--- config.mk ---
export PLATFORM = asap7
export DESIGN_NAME = load_store_pipe
export DESIGN_NICKNAME = d
export VERILOG_FILES = /design/src/rtl/load_store_pipe_pkg.sv /design/src/rtl/ls_result_queue.sv /design/src/rtl/load_store_pipe.sv
export SDC_FILE = /design/constraint.sdc
export NUM_CORES = 1
export LEC_CHECK = 0
export ABC_AREA = 1
export BUFFER_PORTS_ARGS = -buffer_cell BUFx2_ASAP7_75t_R
export CAP_MARGIN = 5
export CORE_AREA = 0.8 0.8 31.8 32
export CORNER = WC
export CTS_BUF_LIST = BUFx4_ASAP7_75t_R BUFx8_ASAP7_75t_R
export CTS_CLUSTER_DIAMETER = 10
export DETAILED_ROUTE_END_ITERATION = 10
export DIE_AREA = 0 0 32.6 32.8
export PLACE_DENSITY = 0.59
export SETUP_SLACK_MARGIN = 40.0
export SLEW_MARGIN = 30
export SYNTH_ARGS = -nofsm -noshare
export SYNTH_HDL_FRONTEND = slang
export SYNTH_SLANG_ARGS = --single-unit
--- constraint.sdc ---
# times in ps, capacitances in fF
create_clock -name clk -period 520 [get_ports clk]
set_clock_uncertainty 10 [all_clocks]
set_input_delay 52 -clock clk [delete_from_list [all_inputs] [get_ports clk]]
set_output_delay 52 -clock clk [all_outputs]
set_load 1 [all_outputs]
--- src/rtl/load_store_pipe_pkg.sv ---
// Shared types for the load/store pipe: access-size encoding, FSM states
// and the result-queue entry carried to the common data buses.
package load_store_pipe_pkg;

  localparam int LS_XLEN  = 32;
  localparam int LS_RRN_W = 6;

  typedef enum logic [1:0] {
    SIZE_BYTE = 2'd0,
    SIZE_HALF = 2'd1,
    SIZE_WORD = 2'd2
  } ls_size_e;

  typedef enum logic {
    ST_IDLE   = 1'b0,
    ST_ACCESS = 1'b1
  } ls_state_e;

  typedef struct packed {
    logic [LS_XLEN-1:0]  data;
    logic [LS_XLEN-1:0]  pc;
    logic [LS_RRN_W-1:0] rrn;
    logic                we;
    logic                exc;
  } ls_entry_t;

endpackage

--- src/rtl/ls_result_queue.sv ---
// ls_result_queue: circular result FIFO with one push and up to NPOP pops
// per cycle. head[k] always shows the k-th oldest entry so the bus logic
// can hand out several entries at once; pop_cnt removes that many.
module ls_result_queue
  import load_store_pipe_pkg::*;
#(
  parameter int DEPTH = 4,
  parameter int NPOP  = 2
) (
  input  logic                       clk,
  input  logic                       reset,
  input  logic                       flush,
  input  logic                       push,
  input  ls_entry_t                  push_entry,
  input  logic [$clog2(DEPTH+1)-1:0] pop_cnt,
  output logic [$clog2(DEPTH+1)-1:0] count,
  output ls_entry_t                  head [NPOP]
);

  localparam int PTR_W = (DEPTH > 1) ? $clog2(DEPTH) : 1;
  localparam int CNT_W = $clog2(DEPTH+1);

  ls_entry_t        mem_q [DEPTH];
  logic [PTR_W-1:0] rd_ptr_q, rd_ptr_d;
  logic [PTR_W-1:0] wr_ptr_q, wr_ptr_d;
  logic [CNT_W-1:0] count_q, count_d;

  // Pointer and occupancy update; pointers wrap naturally (DEPTH is 2^n).
  always_comb begin
    rd_ptr_d = rd_ptr_q;
    wr_ptr_d = wr_ptr_q;
    count_d  = count_q;
    if (flush) begin
      rd_ptr_d = '0;
      wr_ptr_d = '0;
      count_d  = '0;
    end else begin
      rd_ptr_d = rd_ptr_q + PTR_W'(pop_cnt);
      wr_ptr_d = wr_ptr_q + PTR_W'(push);
      count_d  = count_q + CNT_W'(push) - pop_cnt;
    end
  end

  // Control state with asynchronous active-low reset.
  always_ff @(posedge clk or negedge reset) begin
    if (!reset) begin
      rd_ptr_q <= '0;
      wr_ptr_q <= '0;
      count_q  <= '0;
    end else begin
      rd_ptr_q <= rd_ptr_d;
      wr_ptr_q <= wr_ptr_d;
      count_q  <= count_d;
    end
  end

  // Entry storage; contents are only meaningful below count, so no reset.
  always_ff @(posedge clk) begin
    if (push && !flush) mem_q[wr_ptr_q] <= push_entry;
  end

  // Oldest-first view of the queue head.
  always_comb begin
    for (int k = 0; k < NPOP; k++) begin
      head[k] = mem_q[rd_ptr_q + PTR_W'(k)];
    end
  end

  assign count = count_q;

endmodule

--- src/rtl/load_store_pipe.sv ---
// load_store_pipe: single-outstanding load/store unit. An accepted
// operation is held in ACCESS until the data cache acknowledges it; the
// result is queued and broadcast on any common data bus whose arbiter
// selects this unit. Datapath widths follow load_store_pipe_pkg.
// Build option: define LS_MISALIGN_TRAP_EN to report misaligned half/word
// accesses as exceptions instead of silently aligning the address.
module load_store_pipe
  import load_store_pipe_pkg::*;
#(
  parameter int         XLEN            = 32,
  parameter int         BUS_COUNT       = 2,
  parameter int         QUEUE_DEPTH     = 4,
  parameter int         RRN_WIDTH       = 6,
  parameter logic [3:0] ARBITER_ADDRESS = 4'h3
) (
  input  logic                                clk,
  input  logic                                reset,
  input  logic                                flush,
  input  logic                                feed_valid,
  output logic                                feed_ready,
  input  logic [XLEN-1:0]                     feed_base,
  input  logic [XLEN-1:0]                     feed_data,
  input  logic [XLEN-1:0]                     feed_offset,
  input  logic [XLEN-1:0]                     feed_pc,
  input  logic [RRN_WIDTH-1:0]                feed_rrn,
  input  logic                                feed_store,
  input  logic [1:0]                          feed_size,
  input  logic                                feed_unsigned,
  output logic                                dc_req,
  output logic                                dc_we,
  output logic [XLEN-1:0]                     dc_addr,
  output logic [XLEN-1:0]                     dc_wdata,
  output logic [3:0]                          dc_be,
  input  logic                                dc_ack,
  input  logic [XLEN-1:0]                     dc_rdata,
  input  logic [BUS_COUNT-1:0][3:0]           bus_select,
  output logic [BUS_COUNT-1:0]                bus_req,
  output logic [BUS_COUNT-1:0]                cdb_drive,
  output logic [BUS_COUNT-1:0][XLEN-1:0]      cdb_data,
  output logic [BUS_COUNT-1:0][XLEN-1:0]      cdb_address,
  output logic [BUS_COUNT-1:0][RRN_WIDTH-1:0] cdb_rrn,
  output logic [BUS_COUNT-1:0]                cdb_we,
  output logic [BUS_COUNT-1:0]                cdb_exc
);

  localparam int CNT_W = $clog2(QUEUE_DEPTH+1);

  function automatic logic [3:0] lane_mask(input ls_size_e size, input logic [1:0] lo);
    logic [3:0] m;
    case (size)
      SIZE_BYTE: m = 4'b0001 << lo;
      SIZE_HALF: m = lo[1] ? 4'b1100 : 4'b0011;
      default:   m = 4'b1111;
    endcase
    return m;
  endfunction

  function automatic logic [XLEN-1:0] replicate(input ls_size_e size, input logic [XLEN-1:0] d);
    logic [XLEN-1:0] r;
    case (size)
      SIZE_BYTE: r = {(XLEN/8){d[7:0]}};
      SIZE_HALF: r = {(XLEN/16){d[15:0]}};
      default:   r = d;
    endcase
    return r;
  endfunction

  function automatic logic [XLEN-1:0] load_extract(input logic [XLEN-1:0] rdata,
                                                   input logic [1:0] lo,
                                                   input ls_size_e size,
                                                   input logic uns);
    logic [XLEN-1:0] sh;
    logic [XLEN-1:0] r;
    sh = rdata >> {lo, 3'b000};
    case (size)
      SIZE_BYTE: r = {{(XLEN-8){~uns & sh[7]}}, sh[7:0]};
      SIZE_HALF: r = {{(XLEN-16){~uns & sh[15]}}, sh[15:0]};
      default:   r = rdata;
    endcase
    return r;
  endfunction

`ifdef LS_MISALIGN_TRAP_EN
  function automatic logic misaligned(input ls_size_e size, input logic [1:0] lo);
    logic m;
    case (size)
      SIZE_BYTE: m = 1'b0;
      SIZE_HALF: m = lo[0];
      default:   m = |lo;
    endcase
    return m;
  endfunction
`else
  function automatic logic [XLEN-1:0] align_addr(input ls_size_e size, input logic [XLEN-1:0] a);
    logic [XLEN-1:0] r;
    case (size)
      SIZE_BYTE: r = a;
      SIZE_HALF: r = {a[XLEN-1:1], 1'b0};
      default:   r = {a[XLEN-1:2], 2'b00};
    endcase
    return r;
  endfunction
`endif

  ls_state_e            state_q, state_d;
  logic                 trap_q, trap_d;
  logic [XLEN-1:0]      addr_q, addr_d;
  logic [XLEN-1:0]      wdata_q, wdata_d;
  logic [3:0]           be_q, be_d;
  logic                 store_q, store_d;
  ls_size_e             size_q, size_d;
  logic                 unsigned_q, unsigned_d;
  logic [XLEN-1:0]      pc_q, pc_d;
  logic [RRN_WIDTH-1:0] rrn_q, rrn_d;

  ls_size_e        feed_sz;
  logic [XLEN-1:0] ea;
  logic [XLEN-1:0] op_addr;
  logic            op_trap;
  logic            accept;
  logic            done;
  logic            push;
  ls_entry_t       push_entry;
  logic [CNT_W-1:0] q_count;
  logic [CNT_W-1:0] pop_cnt;
  ls_entry_t       q_head [BUS_COUNT];

  assign feed_sz = ls_size_e'(feed_size);
  assign ea      = feed_base + feed_offset;

`ifdef LS_MISALIGN_TRAP_EN
  assign op_addr = ea;
  assign op_trap = misaligned(feed_sz, ea[1:0]);
`else
  assign op_addr = align_addr(feed_sz, ea);
  assign op_trap = 1'b0;
`endif

  // Ready only while idle with room for the result; a flush in the same
  // cycle wins over acceptance.
  assign feed_ready = reset && (state_q == ST_IDLE) && (q_count < CNT_W'(QUEUE_DEPTH));
  assign accept     = feed_valid && feed_ready && !flush;
  assign done       = (state_q == ST_ACCESS) && (trap_q || dc_ack);
  assign push       = done && !flush;

  // FSM next state and cache-request outputs; trapped accesses sit in
  // ACCESS for one cycle without requesting the cache.
  always_comb begin
    state_d  = state_q;
    trap_d   = trap_q;
    dc_req   = 1'b0;
    dc_we    = 1'b0;
    dc_addr  = '0;
    dc_wdata = '0;
    dc_be    = '0;
    case (state_q)
      ST_IDLE: begin
        if (accept) begin
          state_d = ST_ACCESS;
          trap_d  = op_trap;
        end
      end
      ST_ACCESS: begin
        dc_req   = !trap_q;
        dc_we    = !trap_q && store_q;
        dc_addr  = trap_q ? '0 : addr_q;
        dc_wdata = trap_q ? '0 : wdata_q;
        dc_be    = trap_q ? '0 : be_q;
        if (flush || done) begin
          state_d = ST_IDLE;
          trap_d  = 1'b0;
        end
      end
      default: state_d = ST_IDLE;
    endcase
  end

  // FSM state register.
  always_ff @(posedge clk or negedge reset) begin
    if (!reset) begin
      state_q <= ST_IDLE;
      trap_q  <= 1'b0;
    end else begin
      state_q <= state_d;
      trap_q  <= trap_d;
    end
  end

  // Capture the accepted operation; held stable for the whole access.
  always_comb begin
    addr_d     = addr_q;
    wdata_d    = wdata_q;
    be_d       = be_q;
    store_d    = store_q;
    size_d     = size_q;
    unsigned_d = unsigned_q;
    pc_d       = pc_q;
    rrn_d      = rrn_q;
    if (accept) begin
      addr_d     = op_addr;
      wdata_d    = replicate(feed_sz, feed_data);
      be_d       = lane_mask(feed_sz, op_addr[1:0]);
      store_d    = feed_store;
      size_d     = feed_sz;
      unsigned_d = feed_unsigned;
      pc_d       = feed_pc;
      rrn_d      = feed_rrn;
    end
  end

  // Operation datapath registers (no reset; qualified by the FSM state).
  always_ff @(posedge clk) begin
    addr_q     <= addr_d;
    wdata_q    <= wdata_d;
    be_q       <= be_d;
    store_q    <= store_d;
    size_q     <= size_d;
    unsigned_q <= unsigned_d;
    pc_q       <= pc_d;
    rrn_q      <= rrn_d;
  end

  // Result entry built from the cache read word, or the trap address.
  always_comb begin
    push_entry      = '0;
    push_entry.pc   = pc_q;
    push_entry.rrn  = rrn_q;
    push_entry.exc  = trap_q;
    if (trap_q) begin
      push_entry.data = addr_q;
    end else if (!store_q) begin
      push_entry.data = load_extract(dc_rdata, addr_q[1:0], size_q, unsigned_q);
      push_entry.we   = 1'b1;
    end
  end

  ls_result_queue #(
    .DEPTH (QUEUE_DEPTH),
    .NPOP  (BUS_COUNT)
  ) u_queue (
    .clk        (clk),
    .reset      (reset),
    .flush      (flush),
    .push       (push),
    .push_entry (push_entry),
    .pop_cnt    (pop_cnt),
    .count      (q_count),
    .head       (q_head)
  );

  // Bus requests and grants: the k-th granted bus (ascending index)
  // carries the k-th oldest entry; idle buses drive all zeros.
  always_comb begin
    int k;
    k           = 0;
    bus_req     = '0;
    cdb_drive   = '0;
    cdb_data    = '0;
    cdb_address = '0;
    cdb_rrn     = '0;
    cdb_we      = '0;
    cdb_exc     = '0;
    for (int i = 0; i < BUS_COUNT; i++) begin
      bus_req[i] = q_count > CNT_W'(i);
      if (bus_req[i] && (bus_select[i] == ARBITER_ADDRESS)) begin
        cdb_drive[i]   = 1'b1;
        cdb_data[i]    = q_head[k].data;
        cdb_address[i] = q_head[k].pc;
        cdb_rrn[i]     = q_head[k].rrn;
        cdb_we[i]      = q_head[k].we;
        cdb_exc[i]     = q_head[k].exc;
        k              = k + 1;
      end
    end
    pop_cnt = CNT_W'(k);
  end

endmodule

==> results of run 1 <==
==> cells by family after synthesis <==
group	after synthesis	synth area share, %
xor gates and xnor gates	79	3.33
other	2	0.0230
buffers and inverters	592	9.98
DFF	402	31.0
and+or+nand+nor	1034	24.2
AOI/OAI and AO/OA	1128	31.3
adders and majority gates	2	0.107
==> state kept, by name, summed over array words and instances (netlist names), 2 cells and up <==
signal,cells
u_queue.wr_ptr_q,2
wdata_q,32
size_q,2
addr_q,32
u_queue.rd_ptr_q,2
be_q,4
u_queue.count,3
u_queue.mem_q,284
pc_q,32
rrn_q,6
==> cell type report <==
type                            count  area (um2)
Clock buffer                       76        12.7
Clock inverter                     20        1.34
Fill cell                        5139         504
Inverter                          324        15.0
Multi-Input combinational cell   2243         225
Sequential cell                   402         118
Tap cell                          288        8.40
Tie cell                           10       0.437
Timing Repair Buffer              824        75.9
==> metal layers <==
layer | track usage [%] | up-vias | share of wire, %
M2 | 25.5 | 16270 | 39
M3 | 23.3 | 1543 | 49
M6 | 0 | 0 | 0.0094
M7 | 0 | - | 0
M1 | - | 11884 | -
M4 | 3.48 | 329 | 8.9
M5 | 2.72 | 2 | 3.5
==> worst max-delay path: stages, from the launching register on <==
cell and delay (ps):
DFFASRHQNx1 104, BUFx6f 47, INVx6 20, NOR2x2 30
BUFx10 52, AO22x1 47, OR3x1 47, OA211x2 54
BUFx2 32
==> through the flow <==
step | hold WS (ps) | cells | total power, mW
final | 10.6 | 4187 | 2.68
after detailed placement | 68.2 | 3795 | 2.00
after CTS | 0.198 | 4149 | 2.68
after floorplan | 13.8 | 3247 | 1.86
after global placement | 69.0 | 3795 | 2.00
after global routing | 0.775 | 4187 | 2.77
==> power by group <==
| group | total, mW | internal [mW] | leakage [nW] | switching, mW |
|---|---|---|---|---|
| logic | 0.895 | 0.457 | 5140 | 0.433 |
| registers | 1.13 | 0.987 | 1240 | 0.146 |
| clock network | 0.655 | 0.375 | 256 | 0.280 |
==> cells in the final DEF (no fill, tap or decap), types with 39 or more instances in the layout <==
master / Yosys / layout
OA21x2: 115 / 115
OR3x1: 49 / 49
NOR2x1: 617 / 609
BUFx3: 46 / 110
NAND2x1: 166 / 166
BUFx12f: 4 / 39
XOR2x2: 49 / 49
OAI21x1: 179 / 179
INVx1: 310 / 304
DFFHQNx1: 394 / 392
AND2x2: 123 / 116
BUFx2: 180 / 598
BUFx8: 0 / 70
AO21x1: 505 / 505
BUFx6f: 22 / 47
AOI21x1: 92 / 92
OA211x2: 53 / 53
OA22x2: 54 / 54
AO22x1: 82 / 70
==> path summary, 6_finish.rpt <==
path	from	endpoint	slack, ps	depth (start not counted)
worst max-delay path	u_queue.rd_ptr_q[0]$_DFF_PN0_	cdb_address[54]	-111	8
worst min-delay path	feed_base[21]	addr_q[21]$_DFFE_PP_	11	5
worst max register to register	u_queue.count[1]$_DFF_PN0_	u_queue.count[2]$_DFF_PN0_	-53	15
worst min register to register	be_q[1]$_SDFFCE_PN1P_	be_q[1]$_SDFFCE_PN1P_	71	1
max in group asynchronous	reset	u_queue.rd_ptr_q[0]$_DFF_PN0_	432	6
min in group asynchronous	reset	state_q$_DFF_PN0_	32	6
==> repair_timing <==
action,CTS,global route
hold endpoints to repair,112,3
gates cloned,14,14
setup endpoints to repair,328,541
pin swaps,5,27
setup buffers,30,21
hold buffers,214,3
resized for setup,182,128
==> flow_summary.toml, run 1 <==
[clock_network]
cts_root_buf = "BUFx8"
clock_sinks = 402
htreeDepth = 2
clk_latency_ps = 129
cts_max_path_buffers = 3
cts_tree = "done"
clk_pin_slew_worst_paths_ps = 22
numCtsBuffers = 52

[placement]
routabilityCongestion = 0.597
port_buffers = 399
pre_cts_slack_ps = -46.4
place_area_um2 = 408
hpwl_um = 7250

[flow_run]
cap_violations = 0

[die]
dieArea_mm2 = 0.00107
ios = 402
dieWidth_um = 32.6
die-height_um = 32.8
coreArea_um2 = 961
start_util_pct = 39.6
rows = 115

[worst_setup_path]
path_class = "flop to output port"
endpoint_kind = "output port"
cp_max_fo = 22
required_ps = 458
crit_path_start_kind = "flop"
arrival_ps = 569

[logic_synthesis]
yosys-top-cells-count = "NOR2x1 (617), AO21x1 (505), DFFHQNx1 (394)"
ys_seq_area_share_pct = 31.0
synth_cells = 3239
yosysMostFrequentCell = "NOR2x1"
synth_ff_type = "DFFHQNx1"
yosysWarningCount = 1
synth_area_per_cell_um2 = 0.117
synth_top_cell_by_area = "DFFHQNx1"
ys_types = 42
yosys-top-cells-area = "DFFHQNx1 (30%), NOR2x1 (14%), AO21x1 (12%), OAI21x1 (5.5%), NAND2x1 (3.8%)"
ys_ff_latch = 402
synth-async-reset-ratio_pct = 1.99
yosys.area.top_type_share_pct = 30.2
syn-cell-area_um2 = 380

[timing]
period_needed_ps = 631
tns_ps = -11741
hold_viol_final = 0
slew_violations = 0
rsz0062_at_grt = "yes"
final.setup.worst_slack_ps = -111
slew_headroom_pct = 39.0
period_share_pct = 121
setup_viol = 154
clock.fmax_mhz = 1580
worstMarginPinSlew_ps = 195

[layout]
syn2layout_area_growth_pct = 20.2
final_nets = 4042
drive_gt1_share_pct = 36.7
utilization_pct = 47.6
antenna_cells = 0
stdcell_area_um2 = 457

[hold_path]
hold_class = "input port to flop"

[route]
drt_iter0_markers = 724
wirelength_um = 10700
vias_per_cell = 7.17
wl_m3_um = 5190
wl_per_cell_um = 2.54
vias = 30028
ant_nets = 0
wl_m4_um = 952
m2_length_um = 4130
drc = 0
first_pass_iters = 4

[global_route]
grtUsageTotal_pct = 11.3
grt-ovfl-total = 0
grt_pass1_wl_um = 15300
grt_pass1_vias = 27229
grt_max_degree = 63

[outcome]
status = "finished, violations left"
violations = "negative setup slack"

[power_and_ir_drop]
pwr_density_cell_mw_per_mm2 = 5870
p_leak_nw = 6630
ir_worst_vdd_mv = 2.56
Power figures use the tool's default switching activity.
==> run 2, diff against run 1 <==
--- a/config.mk
+++ b/config.mk
@@ -16,6 +16,7 @@
 export DIE_AREA = 0 0 32.6 32.8
 export PLACE_DENSITY = 0.59
 export SETUP_SLACK_MARGIN = 40.0
+export SKIP_LAST_GASP = 1
 export SLEW_MARGIN = 30
 export SYNTH_ARGS = -nofsm -noshare
 export SYNTH_HDL_FRONTEND = slang
==> run 2 against run 1 <==
The flow still finishes with violations (negative setup slack). Die area unchanged. Cell area decreased by 1.6%. Sequential share of layout area increased by 0.42 points. Combinational power decreased by 0.7%. Setup slack got worse by 0.13 ps. Global-route usage about the same.
==> flow_summary.toml, run 2 (synthesis gave the netlist of run 1 again) <==
[die]
rows = 115
start_util_pct = 39.6
dieArea_mm2 = 0.00107
die-height_um = 32.8
ios = 402
coreArea_um2 = 961
dieWidth_um = 32.6

[timing]
worstMarginPinSlew_ps = 192
slew_violations = 0
period_share_pct = 121
rsz0062_at_grt = "yes"
setup_viol = 153
tns_ps = -11790
slew_headroom_pct = 40.1
final.setup.worst_slack_ps = -111
clock.fmax_mhz = 1580
whs_ps = 9.46
period_needed_ps = 631
hold_viol_final = 0

[layout]
largest_reg_flops = 284
final_nets = 4018
drive_gt1_share_pct = 36.1
syn2layout_area_growth_pct = 18.3
final_common_cell = "BUFx2"
antenna_cells = 0
nFillCells = 5135
regMostFlops = "u_queue.mem_q"
utilization_pct = 46.8
layout.cells.most_common_list = "BUFx2 (664), NOR2x1 (610), AO21x1 (505)"

[route]
wl_per_cell_um = 2.48
vias = 29663
drt_iter0_markers = 713
vias_per_cell = 7.13
first_pass_iters = 4
m2_length_um = 4020
wl_m3_um = 5000
ant_nets = 0
wl_m4_um = 931
drc = 0
top_layer = "M5"
wirelength_um = 10300

[power_and_ir_drop]
total_power_mw = 2.68
internal_power_mw = 1.82
p_leak_nw = 6260
switching_share_pct = 31.9
pwr_density_cell_mw_per_mm2 = 5950
ir_worst_vdd_mv = 2.56
p_clk_share_pct = 24.4
p_comb_share_pct = 33.2
p_seq_share_pct = 42.4
switching_power_mw = 0.854

[clock_network]
clk_latency_ps = 129
clock_sinks = 402
clk_pin_slew_worst_paths_ps = 22
htreeDepth = 2
cts_max_path_buffers = 3
numCtsBuffers = 52
cts_root_buf = "BUFx8"
cts_tree = "done"

[outcome]
status = "finished, violations left"
violations = "negative setup slack"

[global_route]
grtUsageTotal_pct = 11.3
grt-ovfl-total = 0
grt_max_degree = 63
grt_pass1_wl_um = 15300
grt_pass1_vias = 27223

[worst_setup_path]
cpMostUsedCell = "BUFx6f"
endpoint_kind = "output port"
crit_path_start_kind = "flop"
cp_max_fo = 23
arrival_ps = 569
required_ps = 458
startpoint = "u_queue.rd_ptr_q[1]$_DFF_PN0_"
cp_slowest_stage_delay_ps = 99
path_class = "flop to output port"
path_buf_inv = 4
crit_chain = "BUFx6f -> INVx11 -> NOR2x2 -> BUFx6f -> AO22x1 -> OR3x1 -> OA211x2 -> BUFx2"
rr_startpoint = "u_queue.count[1]$_DFF_PN0_"
crit_slowest_cell = "DFFASRHQNx1"
cp_top_family = "buffers and inverters"

[placement]
routabilityCongestion = 0.597
hpwl_um = 7250
port_buffers = 399

[flow_run]
cap_violations = 0

[hold_path]
hold_class = "input port to flop"
holdCritStartpoint = "flush"
-- run 2: cell count changes in the layout (fill, tap and decap cells not counted), sizes merged --
cell	previous run	this run
BUF	900	876
-- run 2: power groups by stage --
stage	logic, mW	registers [mW]	clock network [mW]
finish	0.889	1.13	0.654
global route	0.934	1.15	0.688
detailed placement	0.848	1.16	0
global placement	0.847	1.16	0
CTS	0.887	1.13	0.661
floorplan	0.722	1.13	0
-- run 2: area by class of cell --
type | count | area [um2] | area share (%)
flip-flops and latches | 402 | 118 | 26.2
clock inverters | 20 | 1.34 | 0.298
multi-input cells | 2243 | 225 | 50.0
well taps | 288 | 8.40 | 1.87
repair buffers | 800 | 69.1 | 15.4
clock buffers | 76 | 12.7 | 2.83
inverters | 324 | 15.0 | 3.33
tie cells | 10 | 0.437 | 0.0972
-- run 2: routing by layer --
metal	track usage [%]	up-vias
M1	-	11836
M2	25.5	16017
M3	23.3	1490
M4	3.50	320
M5	2.71	0
M6	0	0
M7	0	-
-- run 2: path summary, 6_finish.rpt --
kind                                                 endpoint  slack (ps)  cells after the start
min in group asynchronous                   state_q$_DFF_PN0_          31                      6
max in group asynchronous       u_queue.rd_ptr_q[0]$_DFF_PN0_         433                      6
worst min register to register          be_q[1]$_SDFFCE_PN1P_          71                      1
worst min-delay path               u_queue.count[2]$_DFF_PN0_           9                      4
worst max-delay path                             cdb_data[57]        -111                      8
worst max register to register     u_queue.count[2]$_DFF_PN0_         -56                     15
-- run 2: metrics by stage --
stage                     worst slack, ps  area, um2  cells
after floorplan                     -47.4        381   3247
after global placement              -43.3        408   3795
after detailed placement            -46.4        408   3795
after CTS                            -119        447   4149
after global routing                 -135        450   4163
final                                -111        450   4163
-- run 2: what timing repair did --
item / CTS / global route
endpoints found under the hold margin: 112 / 3
gates resized for setup: 124 / 36
endpoints found under the setup margin: 328 / 541
gates cloned: 14 / 2
setup buffers: 30 / 9
pin swaps: 3 / 9
hold buffers: 214 / 3
-- run 2: worst register-to-register path, delay by kind of cell, from the launching register on --
| kind | cells | stage delay, ps |
|---|---|---|
| buf+inv | 5 | 107 |
| simple gates | 6 | 213 |
| xor+xnor | 1 | 52 |
| fa+ha+maj | 1 | 28 |
| compound gates | 2 | 41 |
| flops | 1 | 97 |
==> run 3, diff against run 2 <==
--- a/config.mk
+++ b/config.mk
@@ -7,10 +7,9 @@
 export LEC_CHECK = 0
 export ABC_AREA = 1
 export BUFFER_PORTS_ARGS = -buffer_cell BUFx2_ASAP7_75t_R
-export CAP_MARGIN = 5
 export CORE_AREA = 0.8 0.8 31.8 32
 export CORNER = WC
-export CTS_BUF_LIST = BUFx4_ASAP7_75t_R BUFx8_ASAP7_75t_R
+export CTS_BUF_LIST = BUFx16f_ASAP7_75t_R
 export CTS_CLUSTER_DIAMETER = 10
 export DETAILED_ROUTE_END_ITERATION = 10
 export DIE_AREA = 0 0 32.6 32.8
==> run 3 against run 2 <==
The run still ends with negative setup slack unresolved. Hold slack lost 5.2 ps. Final cell count shrank 2.6%. Critical path depth unchanged. Sequential cell count is the same.
==> flow_summary.toml, run 3 (synthesis gave the netlist of run 1 again) <==
[outcome]
status = "finished, violations left"
violations = "negative setup slack"

[layout]
final_common_cell = "NOR2x1"
final_nets = 3930
layout.cells.most_common_list = "NOR2x1 (615), BUFx2 (586), AO21x1 (505)"
syn2layout_area_growth_pct = 17.2
drive_gt1_share_pct = 34.1
final_cells = 4056
antenna_cells = 0
regMostFlops = "u_queue.mem_q"
largest_reg_flops = 284

[power_and_ir_drop]
p_leak_nw = 6320
total_power_mw = 2.66
ir_worst_vdd_mv = 2.84
pwr_density_cell_mw_per_mm2 = 5970

[global_route]
grtUsageTotal_pct = 10.9
grt_max_degree = 63
grt_pass1_vias = 26348
grt_pass1_wl_um = 14800
grt-ovfl-total = 0

[worst_setup_path]
rr_worst_depth = 15
startpoint = "u_queue.rd_ptr_q[1]$_DFF_PN0_"
required_ps = 458
arrival_ps = 550
r2r_end = "u_queue.count[2]$_DFF_PN0_"
endpoint_kind = "output port"
path_class = "flop to output port"
crit_path_start_kind = "flop"
rrSetupSlack_ps = -70
cp-endpoint = "cdb_rrn[8]"
cp_max_fo = 34
rr_startpoint = "u_queue.count[1]$_DFF_PN0_"

[route]
wl_m4_um = 911
m2_length_um = 4020
vias = 29095
wl_per_cell_um = 2.51
wl_m3_um = 4930
drt_iter0_markers = 732
wirelength_um = 10200
drc = 0
ant_nets = 0
vias_per_cell = 7.17
first_pass_iters = 6

[timing]
period_share_pct = 118
final.setup.worst_slack_ps = -91.7
period_needed_ps = 612
clock.fmax_mhz = 1630
worstMarginPinSlew_ps = 196
slew_headroom_pct = 38.7
rsz0062_at_grt = "yes"
hold_viol_final = 0
setup_viol = 143
slew_violations = 0

[die]
ios = 402
rows = 115
dieWidth_um = 32.6
coreArea_um2 = 961
dieArea_mm2 = 0.00107
start_util_pct = 39.6
die-height_um = 32.8

[placement]
port_buffers = 399
hpwl_um = 7250
routabilityCongestion = 0.597
place_inst = 3795

[clock_network]
htreeDepth = 1
clock_sinks = 402
numCtsBuffers = 29
clk_pin_slew_worst_paths_ps = 23
cts_tree = "done"
clk_latency_ps = 115
cts_max_path_buffers = 3
cts_root_buf = "BUFx16f"

[hold_path]
holdPathStages = 4
hold_class = "input port to flop"

[flow_run]
cap_violations = 0
## run 3: cell types whose count changed in the layout (fill, tap and decap cells not counted), moves of 5 or more
cell | before | now
INVx2 | 19 | 10
NOR2x2 | 10 | 5
BUFx4f | 5 | 10
BUFx4 | 13 | 5
BUFx6f | 37 | 46
BUFx8 | 70 | 2
INVx1 | 304 | 310
BUFx10 | 8 | 3
BUFx2 | 664 | 586
NOR2x1 | 610 | 615
BUFx16f | 3 | 35
INVx5 | 1 | 6
## run 3: where the power goes
part           switching [mW]  total, mW  internal (mW)  leakage (nW)
Sequential              0.144       1.13          0.988          1240
Clock                   0.309      0.654          0.344           263
Combinational           0.425      0.873          0.444          4820
## run 3: worst min path at each step
| stage | from | to | slack (ps) |
|---|---|---|---|
| 6_report | dc_ack | state_q$_DFF_PN0_ | 4 |
| 3_5_place_dp | wdata_q[23]$_DFFE_PP_ | wdata_q[23]$_DFFE_PP_ | 68 |
| 4_1_cts | feed_pc[19] | pc_q[19]$_DFFE_PP_ | 0.1 |
| 2_1_floorplan | reset | state_q$_DFF_PN0_ | 14 |
| 3_3_place_gp | wdata_q[23]$_DFFE_PP_ | wdata_q[23]$_DFFE_PP_ | 69 |
| 5_1_grt | feed_pc[19] | pc_q[19]$_DFFE_PP_ | 3 |
## run 3: repair_timing
item	CTS	global route
resized for setup	97	85
setup buffers	18	28
hold buffers	136	0
cloned	9	16
hold endpoints to repair	83	0
setup endpoints to repair	339	495
pin swaps	6	19
## run 3: per-stage QoR
step	utilization [%]	area (um2)	worst slack (ps)	hold WS [ps]	TNS, ps
6_report	46.4	445	-91.7	4.30	-10249
5_1_grt	46.4	445	-112	2.85	-14025
4_1_cts	45.6	438	-102	0.126	-10547
3_5_place_dp	42.5	408	-46.4	68.2	-837
3_3_place_gp	42.5	408	-43.3	69.0	-804
2_1_floorplan	-	381	-47.4	13.8	-47.4
## run 3: routing by layer
metal	GRT usage [%]	up-vias	share of wire (%)
M2	25.0	15748	39
M1	-	11641	-
M6	0	0	0
M5	2.20	0	3.2
M3	22.6	1432	48
M7	0	-	0
M4	3.04	274	8.9
## run 3: cell type report
cell class,count,area [um2]
Inverter,324,15.0
Sequential cell,402,118
Fill cell,5137,515
Tap cell,288,8.40
Clock inverter,23,3.56
Multi-Input combinational cell,2243,225
Tie cell,10,0.437
Timing Repair Buffer,735,65.6
Clock buffer,31,9.94
## run 3: worst max-delay path, cell delays in order, from the launching register on
cell,delay (ps)
DFFASRHQNx1,99
BUFx6f,43
INVx11,19
BUFx10,46
NOR2x1,32
OA21x2,40
OR3x1,50
OA211x2,57
BUFx2,33
